`config.mk`:
```
export PLATFORM = asap7
export DESIGN_NAME = ffd_write_arbiter
export DESIGN_NICKNAME = d
export VERILOG_FILES = /design/src/rtl/ffd_arb_pkg.sv /design/src/rtl/rr_pick.sv /design/src/rtl/ffd_write_arbiter.sv
export SDC_FILE = /design/constraint.sdc
export NUM_CORES = 1
export LEC_CHECK = 0
export ABC_AREA = 1
export BUFFER_PORTS_ARGS = -buffer_cell BUFx4_ASAP7_75t_R
export CAP_MARGIN = 20
export CORE_MARGIN = 0.5
export CORE_UTILIZATION = 40
export CORNER = WC
export CTS_CLUSTER_DIAMETER = 8
export DETAILED_ROUTE_END_ITERATION = 16
export GPL_TIMING_DRIVEN = 0
export PLACE_DENSITY = 0.67
export SETUP_SLACK_MARGIN = 15.0
export SYNTH_ARGS = -nofsm -noshare
export SYNTH_HDL_FRONTEND = slang
export SYNTH_SLANG_ARGS = --single-unit
```
`constraint.sdc`:
```
# times in ps, capacitances in fF
create_clock -name clk -period 488 [get_ports clk]
set_clock_uncertainty 20 [all_clocks]
set_input_delay 73.2 -clock clk [delete_from_list [all_inputs] [get_ports clk]]
set_output_delay 73.2 -clock clk [all_outputs]
set_load 5 [all_outputs]
```
`src/rtl/ffd_arb_pkg.sv`:
```
// ffd_arb_pkg: shared types and default sizes for the FFD write arbiter.
//   arb_state_t : arbiter FSM states (IDLE, WRITE, CHECK)
//   DEF_NREQ    : default requester count
//   DEF_DW      : default shared register width
//   IDXW        : requester index width for the default requester count
package ffd_arb_pkg;
  localparam int DEF_NREQ = 4;
  localparam int DEF_DW   = 4;
  localparam int IDXW     = $clog2(DEF_NREQ);

  typedef enum logic [1:0] {
    IDLE  = 2'd0,
    WRITE = 2'd1,
    CHECK = 2'd2
  } arb_state_t;
endpackage

```
`src/rtl/rr_pick.sv`:
```
// rr_pick: combinational round-robin priority encoder.
//   req    in  NREQ  request vector
//   rr_ptr in  IW    index holding first priority
//   valid  out 1     any request present
//   winner out IW    first requester at or after rr_ptr, wrapping modulo NREQ
module rr_pick
  import ffd_arb_pkg::*;
#(
  parameter int NREQ = DEF_NREQ,
  parameter int IW   = IDXW
) (
  input  logic [NREQ-1:0] req,
  input  logic [IW-1:0]   rr_ptr,
  output logic            valid,
  output logic [IW-1:0]   winner
);
  // Scan from the farthest offset back to rr_ptr so the closest request wins.
  always_comb begin
    valid  = |req;
    winner = '0;
    for (int k = NREQ - 1; k >= 0; k--) begin
      if (req[(int'(rr_ptr) + k) % NREQ]) winner = IW'((int'(rr_ptr) + k) % NREQ);
    end
  end
endmodule

```
`src/rtl/ffd_write_arbiter.sv`:
```
// ffd_write_arbiter: round-robin arbiter sharing one enable-gated register
// bank among NREQ requesters. Each write: grant + one-cycle enable (WRITE),
// readback cycle (CHECK), then a one-cycle ack.
//   clk    in  1        rising-edge clock
//   reset  in  1        asynchronous active-low reset
//   req    in  NREQ     level write requests
//   wdata  in  NREQ*DW  packed data, requester i at [i*DW +: DW]
//   gnt    out NREQ     registered one-hot grant
//   ack    out NREQ     one-cycle completion pulse
//   err    out 1        pulses with ack when readback retries are exhausted
//   busy   out 1        FSM not IDLE
//   ff_en  out 1        bank enable
//   ff_d   out DW       bank data, registered
//   ff_q   in  DW       bank readback
// Optional: define FFD_ARB_READBACK_CHECK_EN to compare ff_q against ff_d in
// CHECK and rewrite up to MAX_RETRY times before flagging err.
module ffd_write_arbiter
  import ffd_arb_pkg::*;
#(
  parameter int NREQ      = DEF_NREQ,
  parameter int DW        = DEF_DW,
  parameter int MAX_RETRY = 2
) (
  input  logic              clk,
  input  logic              reset,
  input  logic [NREQ-1:0]   req,
  input  logic [NREQ*DW-1:0] wdata,
  output logic [NREQ-1:0]   gnt,
  output logic [NREQ-1:0]   ack,
  output logic              err,
  output logic              busy,
  output logic              ff_en,
  output logic [DW-1:0]     ff_d,
  input  logic [DW-1:0]     ff_q
);
  localparam int IW = $clog2(NREQ);

  arb_state_t      state, state_n;
  logic [IW-1:0]   rr_ptr, rr_ptr_n, win, win_n, pick;
  logic            pick_vld, done;
  logic [NREQ-1:0] gnt_n, ack_n;
  logic            ff_en_n;
  logic [DW-1:0]   ff_d_n;

`ifdef FFD_ARB_READBACK_CHECK_EN
  localparam int RW = (MAX_RETRY > 0) ? $clog2(MAX_RETRY + 1) : 1;
  logic [RW-1:0] retry_cnt, retry_n;
  logic          err_q, err_n;
  assign err = err_q;
`else
  localparam int unused_max_retry = MAX_RETRY;
  logic unused_q;
  assign unused_q = ^ff_q;
  assign err      = 1'b0;
`endif

  rr_pick #(.NREQ(NREQ), .IW(IW)) u_pick (
    .req    (req),
    .rr_ptr (rr_ptr),
    .valid  (pick_vld),
    .winner (pick)
  );

  assign busy = (state != IDLE);

  always_comb begin
    state_n  = state;
    gnt_n    = gnt;
    ack_n    = '0;
    ff_en_n  = ff_en;
    ff_d_n   = ff_d;
    rr_ptr_n = rr_ptr;
    win_n    = win;
    done     = 1'b0;
`ifdef FFD_ARB_READBACK_CHECK_EN
    retry_n  = retry_cnt;
    err_n    = 1'b0;
`endif
    case (state)
      IDLE: begin
        if (pick_vld) begin
          gnt_n       = '0;
          gnt_n[pick] = 1'b1;
          ff_d_n      = wdata[pick*DW +: DW];
          ff_en_n     = 1'b1;
          win_n       = pick;
          state_n     = WRITE;
        end
      end
      WRITE: begin
        ff_en_n = 1'b0;
        state_n = CHECK;
      end
      CHECK: begin
`ifdef FFD_ARB_READBACK_CHECK_EN
        // ff_d still holds the value written, so a rewrite just re-enables.
        if ((ff_q != ff_d) && (retry_cnt < RW'(MAX_RETRY))) begin
          retry_n = retry_cnt + RW'(1);
          ff_en_n = 1'b1;
          state_n = WRITE;
        end else begin
          done  = 1'b1;
          err_n = (ff_q != ff_d);
        end
`else
        done = 1'b1;
`endif
      end
      default: state_n = IDLE;
    endcase

    // Pointer moves only on completion, so a grant alone never rotates priority.
    if (done) begin
      ack_n[win] = 1'b1;
      gnt_n      = '0;
      rr_ptr_n   = (win == IW'(NREQ - 1)) ? '0 : win + IW'(1);
      state_n    = IDLE;
`ifdef FFD_ARB_READBACK_CHECK_EN
      retry_n    = '0;
`endif
    end
  end

  always_ff @(posedge clk or negedge reset) begin
    if (!reset) begin
      state  <= IDLE;
      gnt    <= '0;
      ack    <= '0;
      ff_en  <= 1'b0;
      ff_d   <= '0;
      rr_ptr <= '0;
      win    <= '0;
`ifdef FFD_ARB_READBACK_CHECK_EN
      retry_cnt <= '0;
      err_q     <= 1'b0;
`endif
    end else begin
      state  <= state_n;
      gnt    <= gnt_n;
      ack    <= ack_n;
      ff_en  <= ff_en_n;
      ff_d   <= ff_d_n;
      rr_ptr <= rr_ptr_n;
      win    <= win_n;
`ifdef FFD_ARB_READBACK_CHECK_EN
      retry_cnt <= retry_n;
      err_q     <= err_n;
`endif
    end
  end
endmodule

```
# Word-level counts from Yosys, hierarchy flattened
# Cells that the tools add are included.
# totals
latchBits	0
inputBits	26
mem_bits_ro	0
out_inout_bits	15
n_memories	0
ram_bits	0
wordCells	74
register_bits	19
# op_classes
reduce_logical	15
n_mux	30
n_addsub	4
n_div	0
shift	1
eq_ne	6
n_mul	0
bitwise	3
magnitude_cmp	8
# op_table
cell	n
$mux W4	4
$shiftx A16 B5 Y4	1
$mux W2	7
$lt A3 B4 Y1 const B	3
$mux W1	11
$lt A2 B3 Y1 const B	3
$bmux W1 S2	4
$reduce_and A2 Y1	4
$reduce_bool A2 Y1	4
$pmux W2 S3	1
$reduce_or A2 Y1	3
$add A2 B1 Y2 const B	2
$add A2 B2 Y2 const B	2
$demux W1 S2	2
$eq A2 B2 Y1 const B	2
$ge A2 B1 Y1 const B	2
$ne A2 B2 Y1 const B	2
$reduce_or A4 Y1	1
$and A1 B1 Y1 const A	3
$ne A3 B3 Y1 const B	1
$eq A2 B1 Y1 const B	1
$logic_and A1 B1 Y1	2
$logic_not A2 Y1	1
$pmux W1 S2	1

# Longest topological paths before layout
# Gate-level depths: netlist of run 1.
# logic_depth
depth_word	17
depth_mapped	13
ltp_nobuf	11

# Modules after synthesis
# From an unflattened synthesis of run 1, not the netlist that was laid out.
# unflattened
hier_cells	157
hier_area_um2	19.931
# by_module_without_submodules
mod	area_each_um2	seq_area_each_um2	instances	cells_per_inst
ffd_write_arbiter	15.134	7.203	1	110
rr_pick	4.797	0.000	1	47

# Least setup slack after synthesis of run 1
# No wires, ideal clock.
# synth_timing
path_kind	reg-to-reg
startpoint	register rr_ptr[0]
endpoint	register ff_d[1]
arrival_time_ps	464.8
setup_slack_ps	-34.4
synth_period_minus_slack_ps	522.4
setup_ps	37.6
t_required_ps	430.4
stages_incl_launch_ff	12
path_cell_list	DFFASRHQNx1 BUFx12f AND2x2 OAI21x1 NAND2x2 OAI21x1 NAND2x1 OAI21x1 NAND2x1 AOI21x1 NOR2x1 AOI21x1
# synth_between
elab_chain_len	9
# synth_rtl
element	line	source
start: declaration	ffd_write_arbiter.sv:39	logic [IW-1:0] rr_ptr, rr_ptr_n, win, win_n, pick;
start signal: assignment	ffd_write_arbiter.sv:143	rr_ptr <= rr_ptr_n;
$add A2 B2 Y2	rr_pick.sv:22	if (req[(int'(rr_ptr) + k) % NREQ]) winner = IW'((int'(rr_ptr) + k) % NREQ);
$bmux W1 S2	rr_pick.sv:22	
$mux W1 (not written as such) (2 in a row)	rr_pick.sv:22	
$mux W2 (3 in a row)	rr_pick.sv:22	
$mux W2 *	rr_pick.sv:22	
$shiftx A16 B5 Y4 *	ffd_write_arbiter.sv:84	ff_d_n = wdata[pick*DW +: DW];
end signal: assignment	ffd_write_arbiter.sv:142	ff_d <= ff_d_n;
end: declaration	ffd_write_arbiter.sv:33	output logic [DW-1:0] ff_d,
# Every way passes the cells marked *; elsewhere a longest branch is shown, timed or not. The select of a mux whose other input is x is not followed.
# A chain may end at the register's enable or synchronous reset.

# Final worst setup path of run 1
# layout_timing
startpoint	register rr_ptr[0]
endpoint	register ff_d[3]
# The elaborated chain is that of the path after synthesis.

==> results.md, run 1 <==
- Outcome: complete, but fails checks
- Failing checks: setup timing
- Final ANT Viol Nets: 0
- Worst VDD drop: 0.002770 V
- Vias: 1500
- Final Instance Area: 27.59 um^2
- Die area: 64.77 um^2
- Worst reg-to-reg path cell count: 13
- 1st-iter DRT viols: 2
- Worst Path Max Fanout: 9
- Post-Synthesis Cells: 163
- Share of layout cells above drive strength 1: 31.47%
- Power share of the combinational group: 77.2%
- Power Density: 13470 nW/um^2
- Rel. slew slack: 64.69%
- Vias in the first global route: 1545
- Starting density of the core: 42.26%
- Synthesized cell area: 19.87 um^2
- Via-to-Cell Ratio: 5.319
- HPWL Detailed: 277.5 um
- Clk pwr share: 6.0%
- Min Tclk post-route: 517.7 ps
- Io pins: 41
- Filler instances: 262
- TritonCTS clock tree: done
- Die Ht: 8.048 um
- DR DRC count: 0
- CP max-delay cell: DFFASRHQNx1
- Die width: 8.048 um
- Area leader, netlist: DFFASRHQNx1
- Routed wire length: 348 um
- Largest net degree at the start of global routing: 20
- Worst endpoint required time: 505 ps
- Worst path bufs/invs: 3
- Synth top area share: 36.24%
- Sequential Area: 7.203 um^2
- Share of the yosys chip area belonging to registers: 36.24%
- First-pass GRT wire length: 617 um
- Place WS: -77.52 ps
- RR Startpoint: rr_ptr[0]$_DFFE_PN0P_
- DRT Pass-1 Iters: 2
- Commonest non-fill, non-tap cell in the layout: BUFx4
- Clk pin slew, worst setup/hold paths: 50 ps
- Post-DP Area: 25.69 um^2
- Cell Int Power: 0.1895 mW
- Switching power of the nets: 0.1818 mW
- Worst r2r dst: ff_d[3]$_DFFE_PN0P_
- Yosys reg bits: 19
- N_diodes: 0
- Clock root buffer: BUFx2
- Worst skew pair latency: 67 ps
- Cell variety after synth: 27
- Post-DR wirelength/cell: 1.234 um
- Final Worst Setup Slack: -29.66 ps
- Sw frac: 48.92%
- Placer's final routability congestion estimate: 0.5036
- PortBufs: 35
- Num rows: 25
- Fin. Hold Viols: 0
- CTS Buffer Depth: 2
- Final hold slack: 8.053 ps
- CP dominant cell by count: OAI21x1
- Area growth syn-to-layout: 38.81%
- Multi-input logic area: 10.56 um^2
- Worst hold path class: primary input to async pin
- GR Util All Layers: 7.198%
- Core area: 47.02 um^2
- YS warnings: 1
- Commonest non-fill, non-tap cells in the layout: 35 x BUFx4, 30 x INVx1, 22 x NAND2x1
- RSZ-0062 raised after global routing: yes
- CP Launch Type: flip-flop
- Sequential share of power: 16.9%
- GR Overflow Total: 0
- Top post-synthesis cells by area: DFFASRHQNx1 36%, NAND2x1 11%, NOR2x1 10%
- Worst Max-Slew Pin Slew: 113.0 ps
- CP Cell Sequence: BUFx3 -> BUFx12f -> XOR2x1 -> OAI21x1 -> NAND2x2 -> OAI21x1 -> NAND2x1 -> OAI21x1 -> BUFx3 -> NAND2x2 -> AOI21x1 -> NOR2x1 -> AOI21x1
- H-tree depth: 1
- Syn Area/Cell: 0.1219 um^2
- Max incr delay on CP: 103 ps
- Crit-path leading delay family: compound AO/OA/AOI/OAI gates
- TritonCTS Buffers: 3
- Leak: 276.6 nW
- Max_cap viols: 0
- Number of setup violations in the final report: 7
- Sink count of the clock tree: 19
- Max Freq: 1932 MHz
- CP endpoint kind: flip-flop
- Slew Limit Fails: 0
- Reg2Reg Setup Slack: -30 ps
- Critical path class: flip-flop to flip-flop
- Nets: 259
- Final period utilization: 106.1%
- Arrival time at the worst endpoint: 535 ps
[cell usage after synthesis]
master and count:
AO221x1 1, TIEHIx1 1, NOR2x1 23, AND4x1 1, INVx3 1, TIELOx1 1, BUFx2 4, AND3x1 6
NAND3x1 1, XNOR2x2 1, INVx2 1, DFFASRHQNx1 19, AOI21x1 17, NAND2x1 25, OAI21x1 8, BUFx12f 1
AO32x1 4, NAND2x2 1, OA21x2 2, AO21x1 7, BUFx4f 1, NOR3x1 1, INVx1 30, XOR2x1 1
AND2x2 1, AND2x4 1, BUFx3 3
[registers in the layout, summed over array words and instances, names as in the netlist]
name,count
gnt,4
rr_ptr,2
ff_en,1
win,2
ff_d,4
ack,4
state,2
[cells by family after synthesis]
group           synth area share (%)
simple gates                   27.81
compound gates                 21.86
flops                          36.24
other cells                   0.4402
xor+xnor                       1.687
buf+inv                        11.96
[how the worst max path moves through the flow]
| stage | start | cells past startpoint | endpoint |
|---|---|---|---|
| 2_1_floorplan | rr_ptr[0]$_DFFE_PN0P_ | 11 | ff_d[1]$_DFFE_PN0P_ |
| 3_3_place_gp | rr_ptr[0]$_DFFE_PN0P_ | 10 | ff_d[2]$_DFFE_PN0P_ |
| 3_5_place_dp | rr_ptr[0]$_DFFE_PN0P_ | 10 | ff_d[2]$_DFFE_PN0P_ |
| 4_1_cts | rr_ptr[0]$_DFFE_PN0P_ | 13 | ff_d[2]$_DFFE_PN0P_ |
| 5_1_grt | rr_ptr[0]$_DFFE_PN0P_ | 13 | ff_d[3]$_DFFE_PN0P_ |
| 6_report | rr_ptr[0]$_DFFE_PN0P_ | 13 | ff_d[3]$_DFFE_PN0P_ |
[timing repair]
item / CTS / global route
setup buffers: 8 / 2
hold buffers: 1 / 0
pin swaps: 7 / 14
cloned: 1 / 1
setup endpoints to repair: 10 / 10
hold endpoints to repair: 19 / 0
gates resized for setup: 9 / 5
[metal layers]
metal / track usage, % / wire length (um)
M7: 0 / 0
M6: 0 / 0
M5: 1.390 / 8
M4: 2.334 / 20
M3: 16.38 / 191
M2: 14.38 / 127
[power groups by stage]
stage	sequential (mW)	combinational (mW)	clock, mW
detailed placement	0.0655	0.250	0
floorplan	0.0643	0.210	0
CTS	0.0628	0.279	0.0225
global route	0.0636	0.302	0.0236
finish	0.0627	0.287	0.0222
global placement	0.0651	0.247	0
[layout make-up]
cell class	instances	share of cell area, %
timing repair buffer	48	16.97
tie	20	3.171
multi-input combinational	101	38.27
sequential	19	26.11
inverter	32	5.285
tap	50	5.285
clock buffer	4	1.533
buffer	8	3.383
[through the flow]
step	cells	TNS (ps)	utilization [%]	power (mW)
final	282	-184.0	58.67	0.3716
after global routing	282	-302.2	58.67	0.3890
after CTS	279	-150.7	57.67	0.3642
after detailed placement	266	-508.5	54.64	0.3159
after global placement	266	-434.8	54.64	0.3120
after floorplan	181	-182.0	-	0.2746
Note: power is estimated with default switching activity, not from simulation.
==> inputs of run 2 (changes only) <==
Settings changed: CORE_UTILIZATION 40 to 45, PLACE_DENSITY 0.67 to 0.73.
==> run 2 against run 1 <==
Highest routed layer unchanged. Critical endpoint is now ff_d[2]$_DFFE_PN0P_. Register-to-register slack got worse by 24 ps. Clock-buffer cell count did not move. Critical path depth did not move. The run still ends with setup timing unresolved. Global-route usage rose by 1.3 points. Sequential cell count did not move.
==> results.md, run 2 (synthesis gave the netlist of run 1 again) <==
- CP Cell Sequence: BUFx12 -> BUFx12f -> XOR2x1 -> OAI21x1 -> NAND2x2 -> OAI21x1 -> NAND2x1 -> OAI21x1 -> BUFx6f -> NAND2x1 -> AOI21x1 -> NOR2x1 -> AOI21x1
- Post-DP Area: 25.63 um^2
- N_diodes: 0
- Failing checks: setup timing
- Vias: 1518
- Final ANT Viol Nets: 0
- Via-to-Cell Ratio: 5.383
- Min Tclk post-route: 541.5 ps
- Crit-path leading delay family: compound AO/OA/AOI/OAI gates
- HPWL Detailed: 283.8 um
- Tot Pwr: 0.3766 mW
- Worst Path Max Fanout: 8
- Commonest non-fill, non-tap cell in the layout: BUFx4
- Worst reg-to-reg path cell count: 13
- TritonCTS clock tree: done
- Final Worst Setup Slack: -53.53 ps
- First-pass GRT wire length: 635 um
- DRT Pass-1 Iters: 2
- Worst hold path class: primary input to async pin
- Worst VDD drop: 0.003305 V
- Post-DR wirelength/cell: 1.323 um
- H-tree depth: 1
- Die width: 7.645 um
- Worst Max-Slew Pin Slew: 112.8 ps
- Share of layout cells above drive strength 1: 31.62%
- Io pins: 41
- TritonCTS Buffers: 3
- Clock root buffer: BUFx2
- Arrival time at the worst endpoint: 560 ps
- RR Startpoint: rr_ptr[0]$_DFFE_PN0P_
- DR DRC count: 0
- Placer's final routability congestion estimate: 0.5050
- Rel. slew slack: 64.76%
- Max_cap viols: 0
- Worst skew pair latency: 67 ps
- Vias in the first global route: 1554
- Final Instance Area: 27.79 um^2
- Critical path class: flip-flop to flip-flop
- Clk pin slew, worst setup/hold paths: 48 ps
- Area growth syn-to-layout: 39.84%
- Worst path bufs/invs: 3
- Routed wire length: 373 um
- Die area: 58.45 um^2
- RSZ-0062 raised after global routing: yes
- Max Freq: 1847 MHz
- CP max-delay cell: DFFASRHQNx1
- Worst endpoint required time: 506 ps
- Num rows: 24
- Reg2Reg Setup Slack: -54 ps
- Final period utilization: 111.0%
- GR Util All Layers: 8.484%
- GR Overflow Total: 0
- Commonest non-fill, non-tap cells in the layout: 35 x BUFx4, 30 x INVx1, 22 x NAND2x1, 22 x NOR2x1
- Worst r2r dst: ff_d[2]$_DFFE_PN0P_
- CP endpoint kind: flip-flop
- Largest net degree at the start of global routing: 20
- Fin. Hold Viols: 0
- Max incr delay on CP: 110 ps
- Outcome: complete, but fails checks
- CTS Buffer Depth: 2
- Die Ht: 7.645 um
- CP Launch Type: flip-flop
- Core area: 42.69 um^2
- Regs by FF count: ack: 4 flops, ff_d: 4 flops, gnt: 4 flops
- Slew Limit Fails: 0
- 1st-iter DRT viols: 11
- CP dominant cell by count: OAI21x1
- Power Density: 13550 nW/um^2
- PortBufs: 35
- Core Util, Final: 65.10%
- Leak: 280.6 nW
- Nets: 261
- Sink count of the clock tree: 19
- Filler instances: 263
- Number of setup violations in the final report: 10
- Starting density of the core: 46.55%
-- run 2: power by group --
group | switching, mW | internal (mW)
Clock | 0.0104 | 0.00650
Combinational | 0.167 | 0.130
Sequential | 0.00858 | 0.0545
Total | 0.186 | 0.191
-- run 2: repair_timing --
action | 4_1_cts | 5_1_grt
cloned | 0 | 1
hold buffers | 1 | 0
gates resized for setup | 9 | 8
setup buffers | 9 | 4
hold endpoints to repair | 19 | 0
pin swaps | 2 | 10
setup endpoints to repair | 10 | 10
-- run 2: per-stage QoR --
step / hold slack [ps] / setup TNS [ps] / std cells / worst slack (ps)
6_report: 9.222 / -361.5 / 282 / -53.53
5_1_grt: 7.678 / -538.7 / 282 / -72.74
4_1_cts: 9.178 / -269.0 / 278 / -43.21
3_5_place_dp: 69.97 / -502.1 / 264 / -77.30
3_3_place_gp: 69.46 / -422.3 / 264 / -67.13
2_1_floorplan: 24.95 / -182.0 / 181 / -34.40
-- run 2: worst max path at each step --
stage,startpoint,to,cells after the start
after detailed placement,rr_ptr[0]$_DFFE_PN0P_,ff_d[1]$_DFFE_PN0P_,10
final,rr_ptr[0]$_DFFE_PN0P_,ff_d[2]$_DFFE_PN0P_,13
after CTS,rr_ptr[0]$_DFFE_PN0P_,ff_d[1]$_DFFE_PN0P_,13
after global placement,rr_ptr[0]$_DFFE_PN0P_,ff_d[1]$_DFFE_PN0P_,10
after global routing,rr_ptr[0]$_DFFE_PN0P_,ff_d[2]$_DFFE_PN0P_,13
after floorplan,rr_ptr[0]$_DFFE_PN0P_,ff_d[1]$_DFFE_PN0P_,11
-- run 2: worst reg2reg max path: cells and delay by family, from the launching register on --
family	cells	stage delay, ps
compound gates	5	127
flops	1	110
xor+xnor	1	44
buf+inv	3	121
simple gates	4	92
-- run 2: routing by layer --
| metal | up-vias | track usage, % | wire length [um] |
|---|---|---|---|
| M7 | - | 0 | 0 |
| M1 | 626 | - | - |
| M4 | 14 | 3.096 | 25 |
| M3 | 65 | 18.93 | 206 |
| M2 | 813 | 16.93 | 131 |
| M6 | 0 | 0 | 0 |
| M5 | 0 | 1.890 | 10 |
-- run 2: cell type report --
| type | count | area (um^2) | area share (%) |
|---|---|---|---|
| Clock buffer | 4 | 0.2916 | 1.049 |
| Timing Repair Buffer | 50 | 5.190 | 18.68 |
| Multi-Input combinational cell | 101 | 10.50 | 37.78 |
| Inverter | 32 | 1.458 | 5.247 |
| Sequential cell | 19 | 7.203 | 25.92 |
| Tie cell | 20 | 0.8748 | 3.148 |
| Tap cell | 48 | 1.400 | 5.037 |
| Buffer | 8 | 0.8748 | 3.148 |
==> inputs of run 3 (changes only) <==
Settings changed: CELL_PAD_IN_SITES_DETAIL_PLACEMENT set to 1, CELL_PAD_IN_SITES_GLOBAL_PLACEMENT set to 1, CORE_UTILIZATION 45 to 44, PLACE_DENSITY 0.73 to 0.86.
Clock period 488 ps to 680 ps, I/O delays scaled along.
==> run 3 against run 2 <==
The flow now finishes without violations. Via count down 3.1%. Final cell count is 5.0% lower. Register-to-register slack improved by 160 ps. Global-route usage is 0.56 points higher. Non-clock buffer count is 14 lower. Cell area down 6.2%. Critical endpoint unchanged.
==> results.md, run 3 (synthesis gave the netlist of run 1 again) <==
- Outcome: finished clean
- Num rows: 24
- Hold_buf cts: 0
- M2 WL: 140 um
- Die width: 7.720 um
- Routed wire length: 382 um
- Final Worst Setup Slack: 110.6 ps
- First-pass GRT wire length: 681 um
- DRT Pass-1 Iters: 2
- Leak: 253.2 nW
- Nets: 247
- GR Overflow Total: 0
- Placer's final routability congestion estimate: 0.5092
- Largest net degree at the start of global routing: 20
- Min Tclk post-route: 569.4 ps
- M4 WL: 22 um
- Starting density of the core: 46.17%
- N_diodes: 0
- Die area: 59.60 um^2
- Slew Limit Fails: 0
- Worst reg-to-reg path cell count: 11
- Final period utilization: 83.74%
- Post_cts resized: 0
- Commonest non-fill, non-tap cells in the layout: 35 x BUFx4, 30 x INVx1, 25 x NAND2x1
- Share of layout cells above drive strength 1: 25.45%
- Die Ht: 7.720 um
- Io pins: 41
- Arrival time at the worst endpoint: 590 ps
- CP Launch Type: flip-flop
- Max Freq: 1756 MHz
- TritonCTS Buffers: 3
- Vias: 1471
- Power Density: 9350 nW/um^2
- HPWL Detailed: 317.7 um
- GR Util All Layers: 9.047%
- Worst endpoint required time: 701 ps
- Final ANT Viol Nets: 0
- CTS Buffer Depth: 2
- Worst Path Max Fanout: 10
- Rel. slew slack: 51.15%
- Worst skew pair latency: 68 ps
- Worst hold path class: primary input to async pin
- Fin. Hold Viols: 0
- Critical path class: flip-flop to flip-flop
- Sink count of the clock tree: 19
- Worst Max-Slew Pin Slew: 156.3 ps
- PortBufs: 35
- M3 Wirelength: 205 um
- Max_cap viols: 0
- Via-to-Cell Ratio: 5.489
- RSZ-0062 raised after global routing: no
- Vias in the first global route: 1576
- Regs by FF count: ack: 4 flops, ff_d: 4 flops, gnt: 4 flops
- Setup Fix Bufs, Post-CTS: 0
- CP endpoint kind: flip-flop
- Final TNS setup: 0 ps
- Core area: 43.04 um^2
- Worst VDD drop: 0.001625 V
- DR DRC count: 0
- H-tree depth: 1
- Commonest non-fill, non-tap cell in the layout: BUFx4
- Number of setup violations in the final report: 0
- Area growth syn-to-layout: 31.11%
- Clk pin slew, worst setup/hold paths: 52 ps
- Clock root buffer: BUFx2
- Post-DR wirelength/cell: 1.425 um
- TritonCTS clock tree: done
- Place WS: 112.2 ps
- 1st-iter DRT viols: 24
-- run 3: changes by cell type in the layout (fill, tap and decap cells not counted), sizes merged --
cell,before,now
BUF,62,48
-- run 3: stage by stage --
step | total power [mW] | hold WS (ps) | cells | cell area, um^2 | utilization, %
CTS | 0.2450 | 11.39 | 268 | 26.05 | 60.54
global placement | 0.2242 | 81.04 | 264 | 25.63 | 59.55
detailed placement | 0.2287 | 82.45 | 264 | 25.63 | 59.55
finish | 0.2436 | 12.56 | 268 | 26.05 | 60.54
global route | 0.2553 | 8.855 | 268 | 26.05 | 60.54
floorplan | 0.1971 | 53.75 | 181 | 20.66 | -
-- run 3: final timing paths --
| check | to | startpoint | slack, ps |
|---|---|---|---|
| hold / removal | ack[2]$_DFF_PN0_ | reset | 13 |
| setup reg to reg | ff_d[2]$_DFFE_PN0P_ | rr_ptr[0]$_DFFE_PN0P_ | 111 |
| max in group asynchronous | ff_d[0]$_DFFE_PN0P_ | reset | 599 |
| min in group clk | ff_d[0]$_DFFE_PN0P_ | wdata[0] | 73 |
| hold reg to reg | ff_en$_DFFE_PN0P_ | ff_en$_DFFE_PN0P_ | 82 |
| setup / recovery | ff_d[2]$_DFFE_PN0P_ | rr_ptr[0]$_DFFE_PN0P_ | 111 |
-- run 3: layout make-up --
| class | count | area [um^2] |
|---|---|---|
| Tie cell | 20 | 0.8748 |
| Inverter | 32 | 1.443 |
| Sequential cell | 19 | 7.203 |
| Timing Repair Buffer | 35 | 3.572 |
| Multi-Input combinational cell | 101 | 10.21 |
| Fill cell | 354 | 16.99 |
| Clock buffer | 4 | 0.4228 |
| Buffer | 9 | 0.9331 |
| Tap cell | 48 | 1.400 |
-- run 3: critical path: stages, from the launching register on --
cell	delay, ps
DFFASRHQNx1	134
BUFx12f	49
AND2x2	38
OAI21x1	41
NAND2x2	25
OAI21x1	31
NAND2x1	20
OAI21x1	75
NAND2x1	34
AOI21x1	25
NOR2x1	27
AOI21x1	19
-- run 3: metal layers --
layer  up-vias  global-route usage [%]  part of all wire (%)
M4          16                   2.070                   5.8
M5           0                   2.547                   3.1
M7           -                       0                     0
M2         796                   18.84                    37
M6           0                       0                     0
M3          62                   20.11                    54
M1         597                       -                     -
-- run 3: power breakdown --
part           switching, mW  internal, mW
clock                0.00799       0.00837
combinational          0.110        0.0704
sequential           0.00706        0.0391
